`src/rtl/game_pkg.sv`:
```
// Shared definitions for the paddle/ball game sequencer.
// State codes are fixed so the debug/display state port keeps a stable encoding.
package game_pkg;

    localparam int unsigned STATE_W = 3;

    typedef enum logic [STATE_W-1:0] {
        ST_IDLE  = 3'd0,
        ST_SERVE = 3'd1,
        ST_PLAY  = 3'd2,
        ST_LOSE  = 3'd3,
        ST_OVER  = 3'd4,
        ST_PAUSE = 3'd5
    } state_t;

endpackage

```
`src/rtl/game_sequencer_if.sv`:
```
// Button/collision inputs and mover/display outputs of the game sequencer.
//   master : environment side (drives buttons and collision sources)
//   slave  : sequencer side (drives mover enables, strobes, lives and state)
interface game_sequencer_if #(
    parameter int unsigned LIVES_W = 2
);
    logic                        pb1;
    logic                        pb2;
    logic                        collision;
    logic                        paddlegone;
    logic                        move_carpet;
    logic                        move_ball;
    logic                        move_paddle;
    logic                        load_random;
    logic                        dec_lives;
    logic                        load_lives;
    logic                        paddle_hide;
    logic [LIVES_W-1:0]          lives;
    logic [game_pkg::STATE_W-1:0] state;

    modport master (
        output pb1, pb2, collision, paddlegone,
        input  move_carpet, move_ball, move_paddle, load_random, dec_lives,
               load_lives, paddle_hide, lives, state
    );

    modport slave (
        input  pb1, pb2, collision, paddlegone,
        output move_carpet, move_ball, move_paddle, load_random, dec_lives,
               load_lives, paddle_hide, lives, state
    );
endinterface

```
`src/rtl/sec_timer.sv`:
```
// Seconds timer: prescaler 0..TICK_DIV-1 feeding a seconds counter that
// saturates at SECS_MAX.
//   clk, rst_n : clock, async active-low reset
//   i_clear    : synchronous clear (wins over enable)
//   i_enable   : count this cycle
//   o_secs     : whole seconds elapsed
//   o_last_c   : this enabled cycle completes second SECS_MAX
module sec_timer #(
    parameter  int unsigned TICK_DIV = 50_000_000,
    parameter  int unsigned SECS_MAX = 4,
    localparam int unsigned PRE_W    = (TICK_DIV > 1) ? $clog2(TICK_DIV) : 1,
    localparam int unsigned SEC_W    = $clog2(SECS_MAX + 1)
) (
    input  logic             clk,
    input  logic             rst_n,
    input  logic             i_clear,
    input  logic             i_enable,
    output logic [SEC_W-1:0] o_secs,
    output logic             o_last_c
);

    logic [PRE_W-1:0] r_pre;
    logic [SEC_W-1:0] r_secs;
    logic             w_sat;
    logic             w_wrap;

    assign w_sat  = (r_secs == SEC_W'(SECS_MAX));
    assign w_wrap = (r_pre == PRE_W'(TICK_DIV - 1));

    // Prescaler and seconds counter; frozen once saturated.
    always_ff @(posedge clk or negedge rst_n) begin
        if (!rst_n) begin
            r_pre  <= '0;
            r_secs <= '0;
        end else if (i_clear) begin
            r_pre  <= '0;
            r_secs <= '0;
        end else if (i_enable && !w_sat) begin
            if (w_wrap) begin
                r_pre  <= '0;
                r_secs <= r_secs + SEC_W'(1);
            end else begin
                r_pre  <= r_pre + PRE_W'(1);
            end
        end
    end

    assign o_secs   = r_secs;
    assign o_last_c = i_enable && !w_sat && w_wrap && (r_secs == SEC_W'(SECS_MAX - 1));

endmodule

```
`src/rtl/game_sequencer.sv`:
```
// Registered top-level sequencer for the paddle/ball game: state register,
// serve timer, lives counter and button edge detection, decoding mover
// enables and strobes from the current state.
//   clk, rst_n : clock, async active-low reset
//   bus        : game_sequencer_if.slave (pb1, pb2, collision, paddlegone in;
//                move_*, load_random, dec_lives, load_lives, paddle_hide,
//                lives, state out)
// Optional feature: define GAME_PAUSE_EN to add the PAUSE state (pb2 toggles
// pause from PLAY, pb1 in PAUSE aborts to OVER). Otherwise pb2 is ignored.
module game_sequencer
    import game_pkg::*;
#(
    parameter int unsigned TICK_DIV   = 50_000_000,
    parameter int unsigned SERVE_SECS = 4,
    parameter int unsigned LIVES_INIT = 3,
    parameter int unsigned LIVES_W    = 2
) (
    input  logic                 clk,
    input  logic                 rst_n,
    game_sequencer_if.slave      bus
);

    localparam int unsigned SEC_W = $clog2(SERVE_SECS + 1);

    state_t             r_state;
    state_t             w_state_next;
    logic               r_entry;
    logic [LIVES_W-1:0] r_lives;
    logic               r_pb1_d;
    logic               w_pb1_rise;
    logic               w_pb2_rise;
    logic               w_loss;
    logic [SEC_W-1:0]   w_secs;
    logic               w_sec_last_c;

    // Button edge detection: a held button acts only once.
`ifdef GAME_PAUSE_EN
    logic r_pb2_d;
    always_ff @(posedge clk or negedge rst_n) begin
        if (!rst_n) r_pb2_d <= 1'b0;
        else        r_pb2_d <= bus.pb2;
    end
    assign w_pb2_rise = bus.pb2 && !r_pb2_d;
`else
    logic w_pb2_unused;
    assign w_pb2_unused = bus.pb2;
    assign w_pb2_rise   = 1'b0;
`endif

    always_ff @(posedge clk or negedge rst_n) begin
        if (!rst_n) r_pb1_d <= 1'b0;
        else        r_pb1_d <= bus.pb1;
    end
    assign w_pb1_rise = bus.pb1 && !r_pb1_d;

    // Simultaneous collision and paddle loss count as a single loss.
    assign w_loss = bus.collision || bus.paddlegone;

    // Serve timer: cleared on every state change, counts only while serving.
    sec_timer #(
        .TICK_DIV (TICK_DIV),
        .SECS_MAX (SERVE_SECS)
    ) u_sec_timer (
        .clk      (clk),
        .rst_n    (rst_n),
        .i_clear  (w_state_next != r_state),
        .i_enable (r_state == ST_SERVE),
        .o_secs   (w_secs),
        .o_last_c (w_sec_last_c)
    );

    // State register plus first-cycle-of-state flag for entry strobes.
    always_ff @(posedge clk or negedge rst_n) begin
        if (!rst_n) begin
            r_state <= ST_IDLE;
            r_entry <= 1'b1;
        end else begin
            r_state <= w_state_next;
            r_entry <= (w_state_next != r_state);
        end
    end

    // Lives: reloaded throughout IDLE, decremented (saturating) in LOSE.
    always_ff @(posedge clk or negedge rst_n) begin
        if (!rst_n) begin
            r_lives <= LIVES_W'(LIVES_INIT);
        end else if (r_state == ST_IDLE) begin
            r_lives <= LIVES_W'(LIVES_INIT);
        end else if ((r_state == ST_LOSE) && (r_lives != '0)) begin
            r_lives <= r_lives - LIVES_W'(1);
        end
    end

    // Next-state and Moore output decode.
    always_comb begin
        w_state_next    = r_state;
        bus.move_carpet = 1'b0;
        bus.move_ball   = 1'b0;
        bus.move_paddle = 1'b0;
        bus.load_random = 1'b0;
        bus.dec_lives   = 1'b0;
        bus.load_lives  = 1'b0;
        bus.paddle_hide = 1'b0;

        case (r_state)
            ST_IDLE: begin
                bus.load_lives  = 1'b1;
                bus.paddle_hide = 1'b1;
                if (w_pb1_rise) w_state_next = ST_SERVE;
            end
            ST_SERVE: begin
                bus.load_random = r_entry;
                bus.move_paddle = 1'b1;
                bus.move_carpet = 1'b1;
                // Saturated-count check is a guard; normal release is on the last tick.
                if (w_sec_last_c || (w_secs == SEC_W'(SERVE_SECS))) w_state_next = ST_PLAY;
            end
            ST_PLAY: begin
                bus.move_ball   = 1'b1;
                bus.move_paddle = 1'b1;
                bus.move_carpet = 1'b1;
                bus.paddle_hide = bus.paddlegone;
                if (w_loss)          w_state_next = ST_LOSE;
                else if (w_pb2_rise) w_state_next = ST_PAUSE;
            end
            ST_LOSE: begin
                bus.dec_lives = 1'b1;
                if (r_lives <= LIVES_W'(1)) w_state_next = ST_OVER;
                else                        w_state_next = ST_SERVE;
            end
            ST_OVER: begin
                bus.paddle_hide = 1'b1;
                if (w_pb1_rise) w_state_next = ST_IDLE;
            end
`ifdef GAME_PAUSE_EN
            ST_PAUSE: begin
                if (w_pb1_rise)      w_state_next = ST_OVER;
                else if (w_pb2_rise) w_state_next = ST_PLAY;
            end
`endif
            default: w_state_next = ST_IDLE;
        endcase
    end

    assign bus.lives = r_lives;
    assign bus.state = r_state;

endmodule

```
`src/flat_wrapper.sv`:
```
// flat-port wrapper written by rule: the top's interface ports become plain ports
module game_sequencer_flat import game_pkg::*;
#(
    parameter int unsigned TICK_DIV   = 50_000_000,
    parameter int unsigned SERVE_SECS = 4,
    parameter int unsigned LIVES_INIT = 3,
    parameter int unsigned LIVES_W    = 2
)
  (clk, rst_n, bus_pb1, bus_pb2, bus_collision, bus_paddlegone, bus_move_carpet, bus_move_ball, bus_move_paddle, bus_load_random, bus_dec_lives, bus_load_lives, bus_paddle_hide, bus_lives, bus_state);
  game_sequencer_if #(.LIVES_W(LIVES_W)) bus_i ();
  input  logic clk;
  input  logic rst_n;
  input wire logic [$bits(bus_i.pb1)-1:0] bus_pb1;
  input wire logic [$bits(bus_i.pb2)-1:0] bus_pb2;
  input wire logic [$bits(bus_i.collision)-1:0] bus_collision;
  input wire logic [$bits(bus_i.paddlegone)-1:0] bus_paddlegone;
  output wire logic [$bits(bus_i.move_carpet)-1:0] bus_move_carpet;
  output wire logic [$bits(bus_i.move_ball)-1:0] bus_move_ball;
  output wire logic [$bits(bus_i.move_paddle)-1:0] bus_move_paddle;
  output wire logic [$bits(bus_i.load_random)-1:0] bus_load_random;
  output wire logic [$bits(bus_i.dec_lives)-1:0] bus_dec_lives;
  output wire logic [$bits(bus_i.load_lives)-1:0] bus_load_lives;
  output wire logic [$bits(bus_i.paddle_hide)-1:0] bus_paddle_hide;
  output wire logic [$bits(bus_i.lives)-1:0] bus_lives;
  output wire logic [$bits(bus_i.state)-1:0] bus_state;
  assign bus_i.pb1 = bus_pb1;
  assign bus_i.pb2 = bus_pb2;
  assign bus_i.collision = bus_collision;
  assign bus_i.paddlegone = bus_paddlegone;
  assign bus_move_carpet = bus_i.move_carpet;
  assign bus_move_ball = bus_i.move_ball;
  assign bus_move_paddle = bus_i.move_paddle;
  assign bus_load_random = bus_i.load_random;
  assign bus_dec_lives = bus_i.dec_lives;
  assign bus_load_lives = bus_i.load_lives;
  assign bus_paddle_hide = bus_i.paddle_hide;
  assign bus_lives = bus_i.lives;
  assign bus_state = bus_i.state;
  game_sequencer #(.TICK_DIV(TICK_DIV), .SERVE_SECS(SERVE_SECS), .LIVES_INIT(LIVES_INIT), .LIVES_W(LIVES_W)) u_core (.clk(clk), .rst_n(rst_n), .bus(bus_i));
endmodule
```
`config.mk`:
```
export PLATFORM = ihp-sg13g2
export DESIGN_NAME = game_sequencer_flat
export DESIGN_NICKNAME = d
export VERILOG_FILES = /design/src/rtl/game_pkg.sv /design/src/rtl/game_sequencer_if.sv /design/src/rtl/sec_timer.sv /design/src/rtl/game_sequencer.sv /design/src/flat_wrapper.sv
export SDC_FILE = /design/constraint.sdc
export NUM_CORES = 1
export LEC_CHECK = 0
export BUFFER_PORTS_ARGS = -buffer_cell sg13g2_buf_2
export CORE_ASPECT_RATIO = 0.5
export CORE_MARGIN = 35
export CORE_UTILIZATION = 43
export CTS_CLUSTER_DIAMETER = 30
export CTS_CLUSTER_SIZE = 4
export DETAILED_ROUTE_END_ITERATION = 10
export HOLD_SLACK_MARGIN = 0.03
export PLACE_DENSITY = 0.71
export SYNTH_ARGS = -nofsm -noshare
export SYNTH_HDL_FRONTEND = slang
export SYNTH_HIERARCHICAL = 1
export SYNTH_SLANG_ARGS = --single-unit
```
`constraint.sdc`:
```
create_clock -name clk -period 2.8 [get_ports clk]
set_input_delay 0.56 -clock clk [delete_from_list [all_inputs] [get_ports clk]]
set_output_delay 0.56 -clock clk [all_outputs]
set_load 0.005 [all_outputs]
```
==> impl_metrics.py, run 1 <==
metrics = {
    "drt": {
        "num_vias": 1949,
        "route.metal4.wl_um": 221,
        "drt-total-wl_um": 7120,
        "post_drt_wl_per_cell_um": 24.4,
        "drt_iter0_drc": 83,
        "route.detailed.drc": 0,
        "detail_route.vias_per_cell": 6.67,
        "antenna_left": 0,
        "metal2Wirelength_um": 3410,
        "wl_metal3_um": 3480,
        "first_pass_iters": 4,
    },
    "clock_network": {
        "cts_hold_buf": 0,
        "numCtsBuffers": 9,
        "clk_pin_slew_ps": 40,
        "insertion_delay_ps": 230,
        "clkSinkCount": 36,
        "clockBufferDepth": 2,
        "cts_setup_buffers": 0,
        "cts-root-buf": "buf_4",
        "cts_tree": "done",
        "htreeDepth": 3,
        "cts.repair.resized": 0,
    },
    "worst_setup_path": {
        "rr_worst_depth": 13,
        "r2r_setup_slack_ps": 500,
        "critPathLaunch": "u_core/u_sec_timer/r_pre[1]$_DFFE_PN0P_",
        "critPathRequiredTime_ps": 2900,
        "startpoint_type": "flip-flop",
        "critical_path_peak_fanout": 7,
        "timing.rr.start": "u_core/u_sec_timer/r_pre[1]$_DFFE_PN0P_",
        "r2r-end": "u_core/u_sec_timer/r_pre[16]$_DFFE_PN0P_",
        "worstSetupPathType": "flip-flop to flip-flop",
        "worstPathArrival_ps": 2400,
        "end_kind": "flip-flop",
    },
    "yosys": {
        "netlist_instances": 258,
        "syn_nets": 264,
        "yosysSeqAreaShare_pct": 44.5,
        "synth.area.top_cells": "dfrbpq_1 45%, a21oi_1 5.7%, nand4_1 5.2%, nor2_1 4.0%, nand3_1 3.4%",
        "synth_top_cell_by_area": "dfrbpq_1",
        "syn_area_per_cell_um2": 15.4,
        "synthFlopType": "dfrbpq_1",
        "synth_cell_types": 37,
        "yosys_warnings": 5,
        "ys_seq_elements": 36,
        "netlist_area_mm2": 0.00396,
        "synth.top_cell.area_share_pct": 44.5,
    },
    "sta": {
        "setup_tns_ps": 0,
        "max_slew_margin_pct": 85.0,
        "drv_fanout": 0,
        "finClkSkew_ps": 4.77,
        "min_period_ps": 2300,
        "final.setup.worst_slack_ps": 501,
        "hold_violations": 0,
        "min_period_over_period_pct": 82.1,
        "setup_viol": 0,
        "slew_viol_final": 0,
        "worstMarginPinSlew_ps": 375,
        "hold_slack_ps": 322,
        "grt_setup_unrepaired": "false",
        "fmax_ghz": 0.435,
    },
    "final_layout": {
        "final_area_mm2": 0.00423,
        "nFillCells": 517,
        "layout_common_cells": "36 x dfrbpq_1, 25 x a21oi_1, 22 x nor2_1, 20 x inv_1, 19 x nand4_1",
        "drive_gt1_share_pct": 13.0,
        "stdcell_count": 292,
        "finalNetCount": 296,
        "final_common_cell": "dfrbpq_1",
        "num_antenna_cells": 0,
        "areaGrowthSynthToFinish_pct": 6.69,
    },
    "status": {
        "outcome": "finished, final reports clean",
    },
    "floorplan": {
        "die_w_um": 206,
        "nWellTaps": 0,
        "num_rows": 17,
        "die-area_mm2": 0.0284,
        "initial_core_util_pct": 45.5,
        "pin_count": 18,
        "die_y_um": 138,
        "coreArea_mm2": 0.00870,
    },
    "grt": {
        "grt_max_degree": 9,
        "track_usage_pct": 3.34,
        "antenna_found_initial": 0,
        "gr-total-overflow": 0,
        "grt_pass1_vias": 1966,
        "grt_pass1_wl_um": 11300,
    },
    "place": {
        "dpl_cell_area_mm2": 0.00407,
        "dpl.hpwl_um": 5410,
        "place_ws_ps": 543,
        "io_buffers": 16,
        "dp.cells": 279,
        "gp_congestion": 0.506,
    },
    "worst_hold_path": {
        "whs_endpoint": "u_core/bus.lives[1]$_DFFE_PN1P_",
        "hold_depth": 2,
        "hp-start": "u_core/bus.lives[1]$_DFFE_PN1P_",
        "min_path_type": "flip-flop to flip-flop",
    },
    "pwr": {
        "p_per_area_mw_per_mm2": 217,
        "ir_worst_vdd_uv": 2700,
        "power.leakage_nw": 294,
    },
    "run": {
        "maxCapViolations": 0,
    },
}
## power by group
| part | switching (mW) | total (mW) | internal (mW) |
|---|---|---|---|
| sequential | 0.0000855 | 0.665 | 0.665 |
| combinational | 0.00812 | 0.0111 | 0.00297 |
| clock | 0.120 | 0.242 | 0.122 |
## registers in the layout, indices dropped and copies added (netlist names)
register                   cells
u_core/u_sec_timer/r_pre      26
u_core/bus.state               3
u_core/u_sec_timer/o_secs      3
u_core/bus.lives               2
u_core/r_entry                 1
u_core/r_pb1_d                 1
## cells in the mapped netlist, types with 2 or more instances
cell type   n
nor3_2      3
nor2b_2     2
or4_2       2
or4_1       2
nand3_1    15
nor3_1      9
nor2_2      2
nor2b_1     5
xnor2_1     2
nand4_1    19
a21oi_1    25
nand2_1    18
dfrbpq_1   36
a21o_1      2
and2_1      2
o21ai_1    15
and3_1      4
inv_1      16
or3_1       4
a22oi_1     2
or2_1       4
nor4_1      8
buf_4       2
buf_1       7
xor2_1      6
and4_1      3
mux2_1      3
nor2_1     22
nand2b_1    8
nand3b_1    3
## layout make-up
class	count	area (µm²)	area share (%)
clock inverters	4	21.8	0.515
repair buffers	32	261	6.18
flip-flops and latches	36	1760	41.7
clock buffers	9	131	3.09
inverters	16	87.1	2.06
multi-input cells	195	1960	46.4
## worst max-delay path, stage by stage, from the launching register on
cell and delay (ps):
dfrbpq_1 230, nand4_1 110, buf_1 140, nor4_1 230, and3_1 230, nand4_1 130
nor2_1 70, a21oi_1 50, nand2_1 70, and2_1 140, inv_1 140, a21oi_1 300
nand4_1 200, a21oi_1 110
## kinds of logic (layout without fill, tap and decap cells)
logic type | Yosys count | after routing | share of synthesized area (%)
AND/OR/NAND/NOR | 138 | 138 | 34.1
AO/OA/AOI/OAI | 46 | 46 | 11.1
flip-flops | 36 | 36 | 44.5
buffers and inverters | 27 | 61 | 5.96
XOR/XNOR | 8 | 8 | 2.93
multiplexers | 3 | 3 | 1.37
## through the flow
stage               util (%)  total power [mW]
detailed placement      46.8             0.684
global placement        46.8             0.684
finish                  48.6             0.918
floorplan                  -             0.674
CTS                     48.6             0.924
global route            48.6             0.942
## worst max path at each step
stage | cells after the start | end | slack (ps)
2_1_floorplan | 12 | u_core/u_sec_timer/r_pre[0]$_DFFE_PN0P_ | 900
3_3_place_gp | 13 | u_core/u_sec_timer/r_pre[18]$_DFFE_PN0P_ | 550
3_5_place_dp | 13 | u_core/u_sec_timer/r_pre[16]$_DFFE_PN0P_ | 540
4_1_cts | 13 | u_core/u_sec_timer/r_pre[16]$_DFFE_PN0P_ | 520
5_1_grt | 13 | u_core/u_sec_timer/r_pre[16]$_DFFE_PN0P_ | 250
6_report | 13 | u_core/u_sec_timer/r_pre[16]$_DFFE_PN0P_ | 500
## routing by layer
metal | vias up | part of all wire [%] | GRT usage [%]
Metal5 | - | 0.014 | 0
Metal2 | 889 | 48 | 7.45
Metal1 | 1017 | - | -
Metal3 | 41 | 49 | 5.91
Metal4 | 2 | 3.1 | 0.135
No activity file was read; power rests on OpenSTA's default activity.
==> run 2: changes to the inputs <==
PLACE_DENSITY = 0.74   (was 0.71)
clock period = 2.1 ns   (was 2.8 ns; I/O delays follow)
==> run 2 against run 1 <==
  * Register-to-register slack lost 380 ps
  * Worst setup slack got worse by 380 ps
  * Wire length is 4.4% higher
  * Critical path type unchanged
==> impl_metrics.py, run 2 (same netlist as run 1, synthesis figures left out) <==
metrics = {
    "status": {
        "outcome": "finished, final reports clean",
    },
    "clock_network": {
        "cts-root-buf": "buf_4",
        "cts_tree": "done",
        "insertion_delay_ps": 220,
        "clk_pin_slew_ps": 40,
        "clkSinkCount": 36,
        "cts_hold_buf": 0,
        "clockBufferDepth": 2,
        "htreeDepth": 3,
        "numCtsBuffers": 9,
    },
    "grt": {
        "grt_pass1_wl_um": 11700,
        "grt_max_degree": 9,
        "gr-total-overflow": 0,
        "track_usage_pct": 3.43,
        "antenna_found_initial": 0,
        "grt_pass1_vias": 1994,
    },
    "worst_setup_path": {
        "crit_slowest_cell": "dfrbpq_1",
        "worstPathArrival_ps": 2080,
        "r2r-end": "u_core/u_sec_timer/r_pre[16]$_DFFE_PN0P_",
        "cp_num_buf_inv": 2,
        "timing.rr.start": "u_core/u_sec_timer/r_pre[3]$_DFFE_PN0P_",
        "cp_top_family": "simple AND/OR/NAND/NOR gates",
        "r2r_setup_slack_ps": 120,
        "path_cells": "nand4_1 -> nor4_2 -> and3_1 -> nand4_1 -> nor2_1 -> a21oi_1 -> nand2_1 -> and2_2 -> inv_1 -> a21oi_1 -> buf_2 -> nand4_1 -> a21oi_1",
        "critical_path_peak_fanout": 6,
        "worstSetupPathType": "flip-flop to flip-flop",
        "startpoint_type": "flip-flop",
        "slowest_delay_ps": 210,
        "rr_worst_depth": 13,
        "critPathRequiredTime_ps": 2200,
        "end_kind": "flip-flop",
    },
    "floorplan": {
        "die_y_um": 138,
        "die-area_mm2": 0.0284,
        "die_w_um": 206,
        "pin_count": 18,
        "initial_core_util_pct": 45.5,
        "nWellTaps": 0,
        "coreArea_mm2": 0.00870,
        "num_rows": 17,
    },
    "drt": {
        "antenna_left": 0,
        "metal2Wirelength_um": 3550,
        "drt-total-wl_um": 7440,
        "num_vias": 2037,
        "wl_metal3_um": 3550,
        "route.metal4.wl_um": 292,
        "route.detailed.drc": 0,
        "detail_route.vias_per_cell": 6.72,
        "post_drt_wl_per_cell_um": 24.5,
        "first_pass_iters": 4,
        "drt_iter0_drc": 116,
    },
    "pwr": {
        "ir_worst_vdd_uv": 4020,
        "power.leakage_nw": 293,
        "total_power_mw": 1.23,
        "p_per_area_mw_per_mm2": 284,
    },
    "final_layout": {
        "finalNetCount": 307,
        "largest_reg_flops": 26,
        "areaGrowthSynthToFinish_pct": 9.12,
        "layout_common_cells": "36 x dfrbpq_1, 25 x a21oi_1, 25 x buf_1, 22 x nor2_1, 20 x inv_1",
        "drive_gt1_share_pct": 13.9,
        "regMostFlops": "u_core/u_sec_timer/r_pre",
        "seqCellArea_mm2": 0.00176,
        "nFillCells": 504,
        "multiInputGateArea_mm2": 0.00197,
        "num_antenna_cells": 0,
        "final_area_mm2": 0.00432,
        "final_common_cell": "dfrbpq_1",
    },
    "sta": {
        "min_period_over_period_pct": 94.3,
        "worstMarginPinSlew_ps": 385,
        "finClkSkew_ps": 2.90,
        "setup_viol": 0,
        "slew_viol_final": 0,
        "min_period_ps": 1980,
        "drv_fanout": 0,
        "hold_violations": 0,
        "max_slew_margin_pct": 84.7,
        "hold_slack_ps": 287,
        "final.setup.worst_slack_ps": 120,
        "fmax_ghz": 0.505,
    },
    "worst_hold_path": {
        "hp-start": "bus_pb1",
        "hold_depth": 1,
        "whs_endpoint": "u_core/r_pb1_d$_DFF_PN0_",
        "min_path_type": "primary input to flip-flop",
    },
    "place": {
        "io_buffers": 16,
        "gp_congestion": 0.507,
        "dpl.hpwl_um": 5670,
        "dpl_cell_area_mm2": 0.00413,
        "place_ws_ps": 27.5,
    },
    "run": {
        "maxCapViolations": 0,
    },
}
## run 2: cell types whose count changed in the layout (fill, tap and decap cells not counted), sizes merged
cell | before | now
buf | 41 | 52
## run 2: worst max path at each step
stage          cells after the start                                     from  slack [ps]                                        to
2_1_floorplan                     12  u_core/u_sec_timer/r_pre[1]$_DFFE_PN0P_         200   u_core/u_sec_timer/r_pre[0]$_DFFE_PN0P_
3_3_place_gp                      12  u_core/u_sec_timer/r_pre[2]$_DFFE_PN0P_         100  u_core/u_sec_timer/r_pre[13]$_DFFE_PN0P_
3_5_place_dp                      12  u_core/u_sec_timer/r_pre[2]$_DFFE_PN0P_          30  u_core/u_sec_timer/r_pre[13]$_DFFE_PN0P_
4_1_cts                           12  u_core/u_sec_timer/r_pre[2]$_DFFE_PN0P_          10  u_core/u_sec_timer/r_pre[13]$_DFFE_PN0P_
5_1_grt                           13  u_core/u_sec_timer/r_pre[3]$_DFFE_PN0P_         -10   u_core/u_sec_timer/r_pre[9]$_DFFE_PN0P_
6_report                          13  u_core/u_sec_timer/r_pre[3]$_DFFE_PN0P_         120  u_core/u_sec_timer/r_pre[16]$_DFFE_PN0P_
## run 2: cell type report
type | count | area share (%)
Clock buffer | 9 | 3.02
Clock inverter | 4 | 0.504
Inverter | 16 | 2.02
Multi-Input combinational cell | 195 | 45.7
Sequential cell | 36 | 40.8
Timing Repair Buffer | 43 | 7.98
## run 2: per-stage QoR
step	util, %	std cells	TNS [ps]
6_report	49.7	303	0
5_1_grt	49.7	303	-25.1
4_1_cts	49.3	300	0
3_5_place_dp	47.5	287	0
3_3_place_gp	47.5	287	0
2_1_floorplan	-	258	0
## run 2: timing repair
item / in CTS / in global routing
gates resized for setup: 0 / 3
setup buffers: 0 / 3
setup endpoints to repair: 0 / 9
## run 2: power by group
group / switching (mW) / total, mW / internal (mW)
Sequential: 0.000121 / 0.887 / 0.887
Clock: 0.163 / 0.326 / 0.163
Combinational: 0.0109 / 0.0149 / 0.00397
## run 2: routing by layer
layer | up-vias | part of all wire (%) | GRT usage [%]
Metal4 | 2 | 3.9 | 0
Metal1 | 1034 | - | -
Metal5 | - | 0.51 | 0
Metal2 | 934 | 48 | 7.70
Metal3 | 67 | 48 | 6.14
==> run 3: changes to the inputs <==
ABC_AREA = 1   (was unset)
CELL_PAD_IN_SITES_DETAIL_PLACEMENT = 1   (was unset)
CELL_PAD_IN_SITES_GLOBAL_PLACEMENT = 2   (was unset)
CORE_UTILIZATION = 34   (was 43)
PLACE_DENSITY = 0.86   (was 0.74)
==> run 3 against run 2 <==
  * Cell area is 2.8% lower
  * Wire length down 5.8%
  * Worst setup slack better by 30 ps
  * Cell count down 2.6%
  * Sequential cell count unchanged
  * Non-clock buffer count is 2 higher
  * Maximum frequency is 1.5% higher
  * Critical path depth rose by 4
  * Synthesized cell count decreased by 6.6%
  * Power grew 110%
  * Critical endpoint is now u_core/u_sec_timer/o_secs[1]$_DFFE_PN0P_
  * Largest cell class is now registers
==> impl_metrics.py, run 3 <==
metrics = {
    "status": {
        "outcome": "finished, final reports clean",
    },
    "place": {
        "dpl.hpwl_um": 5320,
        "dpl_cell_area_mm2": 0.00378,
        "io_buffers": 16,
        "gp_congestion": 0.498,
    },
    "worst_hold_path": {
        "min_path_type": "flip-flop to flip-flop",
    },
    "sta": {
        "drv_fanout": 0,
        "worstMarginPinSlew_ps": 247,
        "finClkSkew_ps": 2.07,
        "hold_slack_ps": 300,
        "hold_violations": 0,
        "setup_viol": 0,
        "min_period_over_period_pct": 92.9,
        "fmax_ghz": 0.513,
        "min_period_ps": 1950,
        "grt_setup_unrepaired": "true",
        "slew_viol_final": 0,
        "max_slew_margin_pct": 90.1,
    },
    "drt": {
        "drt-total-wl_um": 7000,
        "detail_route.vias_per_cell": 5.80,
        "first_pass_iters": 4,
        "route.detailed.drc": 0,
        "num_vias": 1711,
        "drt_iter0_drc": 58,
        "antenna_left": 0,
        "post_drt_wl_per_cell_um": 23.7,
    },
    "pwr": {
        "p_per_area_mw_per_mm2": 604,
        "power.leakage_nw": 338,
        "ir_worst_vdd_uv": 7510,
    },
    "clock_network": {
        "cts_hold_buf": 0,
        "numCtsBuffers": 9,
        "clockBufferDepth": 2,
        "cts-root-buf": "buf_8",
        "clkSinkCount": 36,
        "htreeDepth": 3,
        "insertion_delay_ps": 170,
        "clk_pin_slew_ps": 30,
        "cts_tree": "done",
    },
    "grt": {
        "grt_max_degree": 9,
        "grt_pass1_wl_um": 11100,
        "antenna_found_initial": 0,
        "gr-total-overflow": 0,
        "grt_pass1_vias": 1876,
        "track_usage_pct": 3.17,
    },
    "yosys": {
        "ys_seq_elements": 36,
        "yosysSeqAreaShare_pct": 50.5,
        "syn_nets": 247,
        "synth_top_cell_by_area": "dfrbpq_1",
        "syn_area_per_cell_um2": 14.5,
        "synthFlopType": "dfrbpq_1",
        "synth.top_cell.area_share_pct": 50.5,
        "netlist_area_mm2": 0.00349,
        "synth_cell_types": 27,
        "synth_commonest_cells": "42 x inv_1, 36 x dfrbpq_1, 31 x nand2_1, 25 x nor2_1, 19 x nand3_1",
        "netlist_instances": 241,
        "synth.area.top_cells": "dfrbpq_1 51%, inv_1 6.5%, nand2_1 6.4%, nor2_1 5.2%, nand3_1 4.9%",
        "yosys_warnings": 5,
        "synth_most_common_cell": "inv_1",
    },
    "final_layout": {
        "largest_reg_flops": 26,
        "areaGrowthSynthToFinish_pct": 20.3,
        "final_common_cell": "inv_1",
        "layout_common_cells": "43 x inv_1, 36 x dfrbpq_1, 29 x nand2_1, 23 x nor2_1, 22 x buf_1",
        "num_antenna_cells": 0,
        "finalNetCount": 299,
        "regMostFlops": "u_core/u_sec_timer/r_pre",
        "final_area_mm2": 0.00420,
        "drive_gt1_share_pct": 21.0,
    },
    "worst_setup_path": {
        "end_kind": "flip-flop",
        "path_cells": "nand2_2 -> nor3_2 -> nand3_1 -> nor3_2 -> and2_1 -> inv_2 -> nor4_2 -> inv_1 -> nand3_1 -> nand4_1 -> nand3_1 -> buf_4 -> inv_1 -> a21oi_2 -> buf_8 -> a21oi_1 -> a21oi_1",
        "startpoint_type": "flip-flop",
        "critPathRequiredTime_ps": 2150,
        "crit_slowest_cell": "dfrbpq_1",
        "worstSetupPathType": "flip-flop to flip-flop",
        "slowest_delay_ps": 200,
        "critical_path_peak_fanout": 6,
        "cp_top_family": "simple AND/OR/NAND/NOR gates",
        "cp_num_buf_inv": 5,
        "cpMostUsedCell": "nand3_1",
        "worstPathArrival_ps": 2000,
    },
    "run": {
        "maxCapViolations": 0,
    },
    "floorplan": {
        "pin_count": 18,
        "die-area_mm2": 0.0302,
        "initial_core_util_pct": 35.9,
        "die_y_um": 142,
        "die_w_um": 213,
        "num_rows": 18,
        "nWellTaps": 0,
        "coreArea_mm2": 0.00973,
    },
}
run 3: cell types whose count changed in the layout (fill, tap and decap cells not counted), moves of 11 or more:
| cell | before | now |
|---|---|---|
| inv_1 | 20 | 43 |
| a21oi_1 | 25 | 9 |
| nand4_1 | 19 | 6 |
| buf_8 | 0 | 12 |
| nand2_1 | 18 | 29 |
run 3: cell families (layout without fill, tap and decap cells):
kind of cell,Yosys count,count (layout),share of synthesized area (%)
AND/OR/NAND/NOR,120,120,30.4
flip-flops,36,36,50.5
buffers and inverters,48,102,7.90
AO/OA/AOI/OAI,33,33,9.51
XOR/XNOR,4,4,1.66
run 3: final timing paths:
kind / start / endpoint / slack, ps / cells past startpoint
min in group asynchronous: rst_n / u_core/u_sec_timer/r_pre[13]$_DFFE_PN0P_ / 520 / 1
worst max-delay path: u_core/u_sec_timer/r_pre[21]$_DFFE_PN0P_ / u_core/u_sec_timer/o_secs[1]$_DFFE_PN0P_ / 150 / 17
max in group asynchronous: rst_n / u_core/u_sec_timer/r_pre[16]$_DFFE_PN0P_ / 1260 / 2
worst min-delay path: u_core/u_sec_timer/r_pre[5]$_DFFE_PN0P_ / u_core/u_sec_timer/r_pre[5]$_DFFE_PN0P_ / 300 / 2
worst max register to register: u_core/u_sec_timer/r_pre[21]$_DFFE_PN0P_ / u_core/u_sec_timer/o_secs[1]$_DFFE_PN0P_ / 150 / 17
worst min register to register: u_core/u_sec_timer/r_pre[5]$_DFFE_PN0P_ / u_core/u_sec_timer/r_pre[5]$_DFFE_PN0P_ / 300 / 2
run 3: cell type report:
type	instances	area (µm²)
fillers	696	5530
flip-flops and latches	36	1760
multi-input cells	157	1520
inverters	44	252
clock buffers	9	212
repair buffers	45	428
clock inverters	4	21.8
run 3: metrics by stage:
step | std cells | power [mW] | utilization, % | setup TNS (ps) | setup slack, ps
2_1_floorplan | 241 | 1.50 | - | 0 | 224
3_3_place_gp | 274 | 1.84 | 38.8 | 0 | 7.46
3_5_place_dp | 274 | 1.87 | 38.8 | -71.1 | -26.7
4_1_cts | 287 | 2.40 | 41.5 | 0 | 29.2
5_1_grt | 295 | 2.68 | 43.2 | -166 | -47.6
6_report | 295 | 2.54 | 43.2 | 0 | 150
run 3: power breakdown:
part / switching [mW] / total [mW] / internal (mW)
Sequential: 0.0516 / 1.11 / 1.06
Combinational: 0.515 / 0.917 / 0.402
Clock: 0.189 / 0.509 / 0.320
run 3: layer usage:
layer	wire, µm	track usage, %	share of wire (%)
Metal2	3850	7.32	55
Metal3	3140	5.56	45
Metal4	17	0	0.24
Metal5	0	0	0
run 3: timing repair:
item                       4_1_cts  5_1_grt
setup endpoints to repair       20       23
setup buffers                    0        8
pin swaps                        0       12
gates resized for setup          4       18
hold endpoints to repair         0        0
run 3: worst register-to-register path, delay by kind of cell, from the launching register on:
kind / cells / stage delay [ps]
buf+inv: 5 / 400
simple gates: 9 / 980
flops: 1 / 200
compound gates: 3 / 250
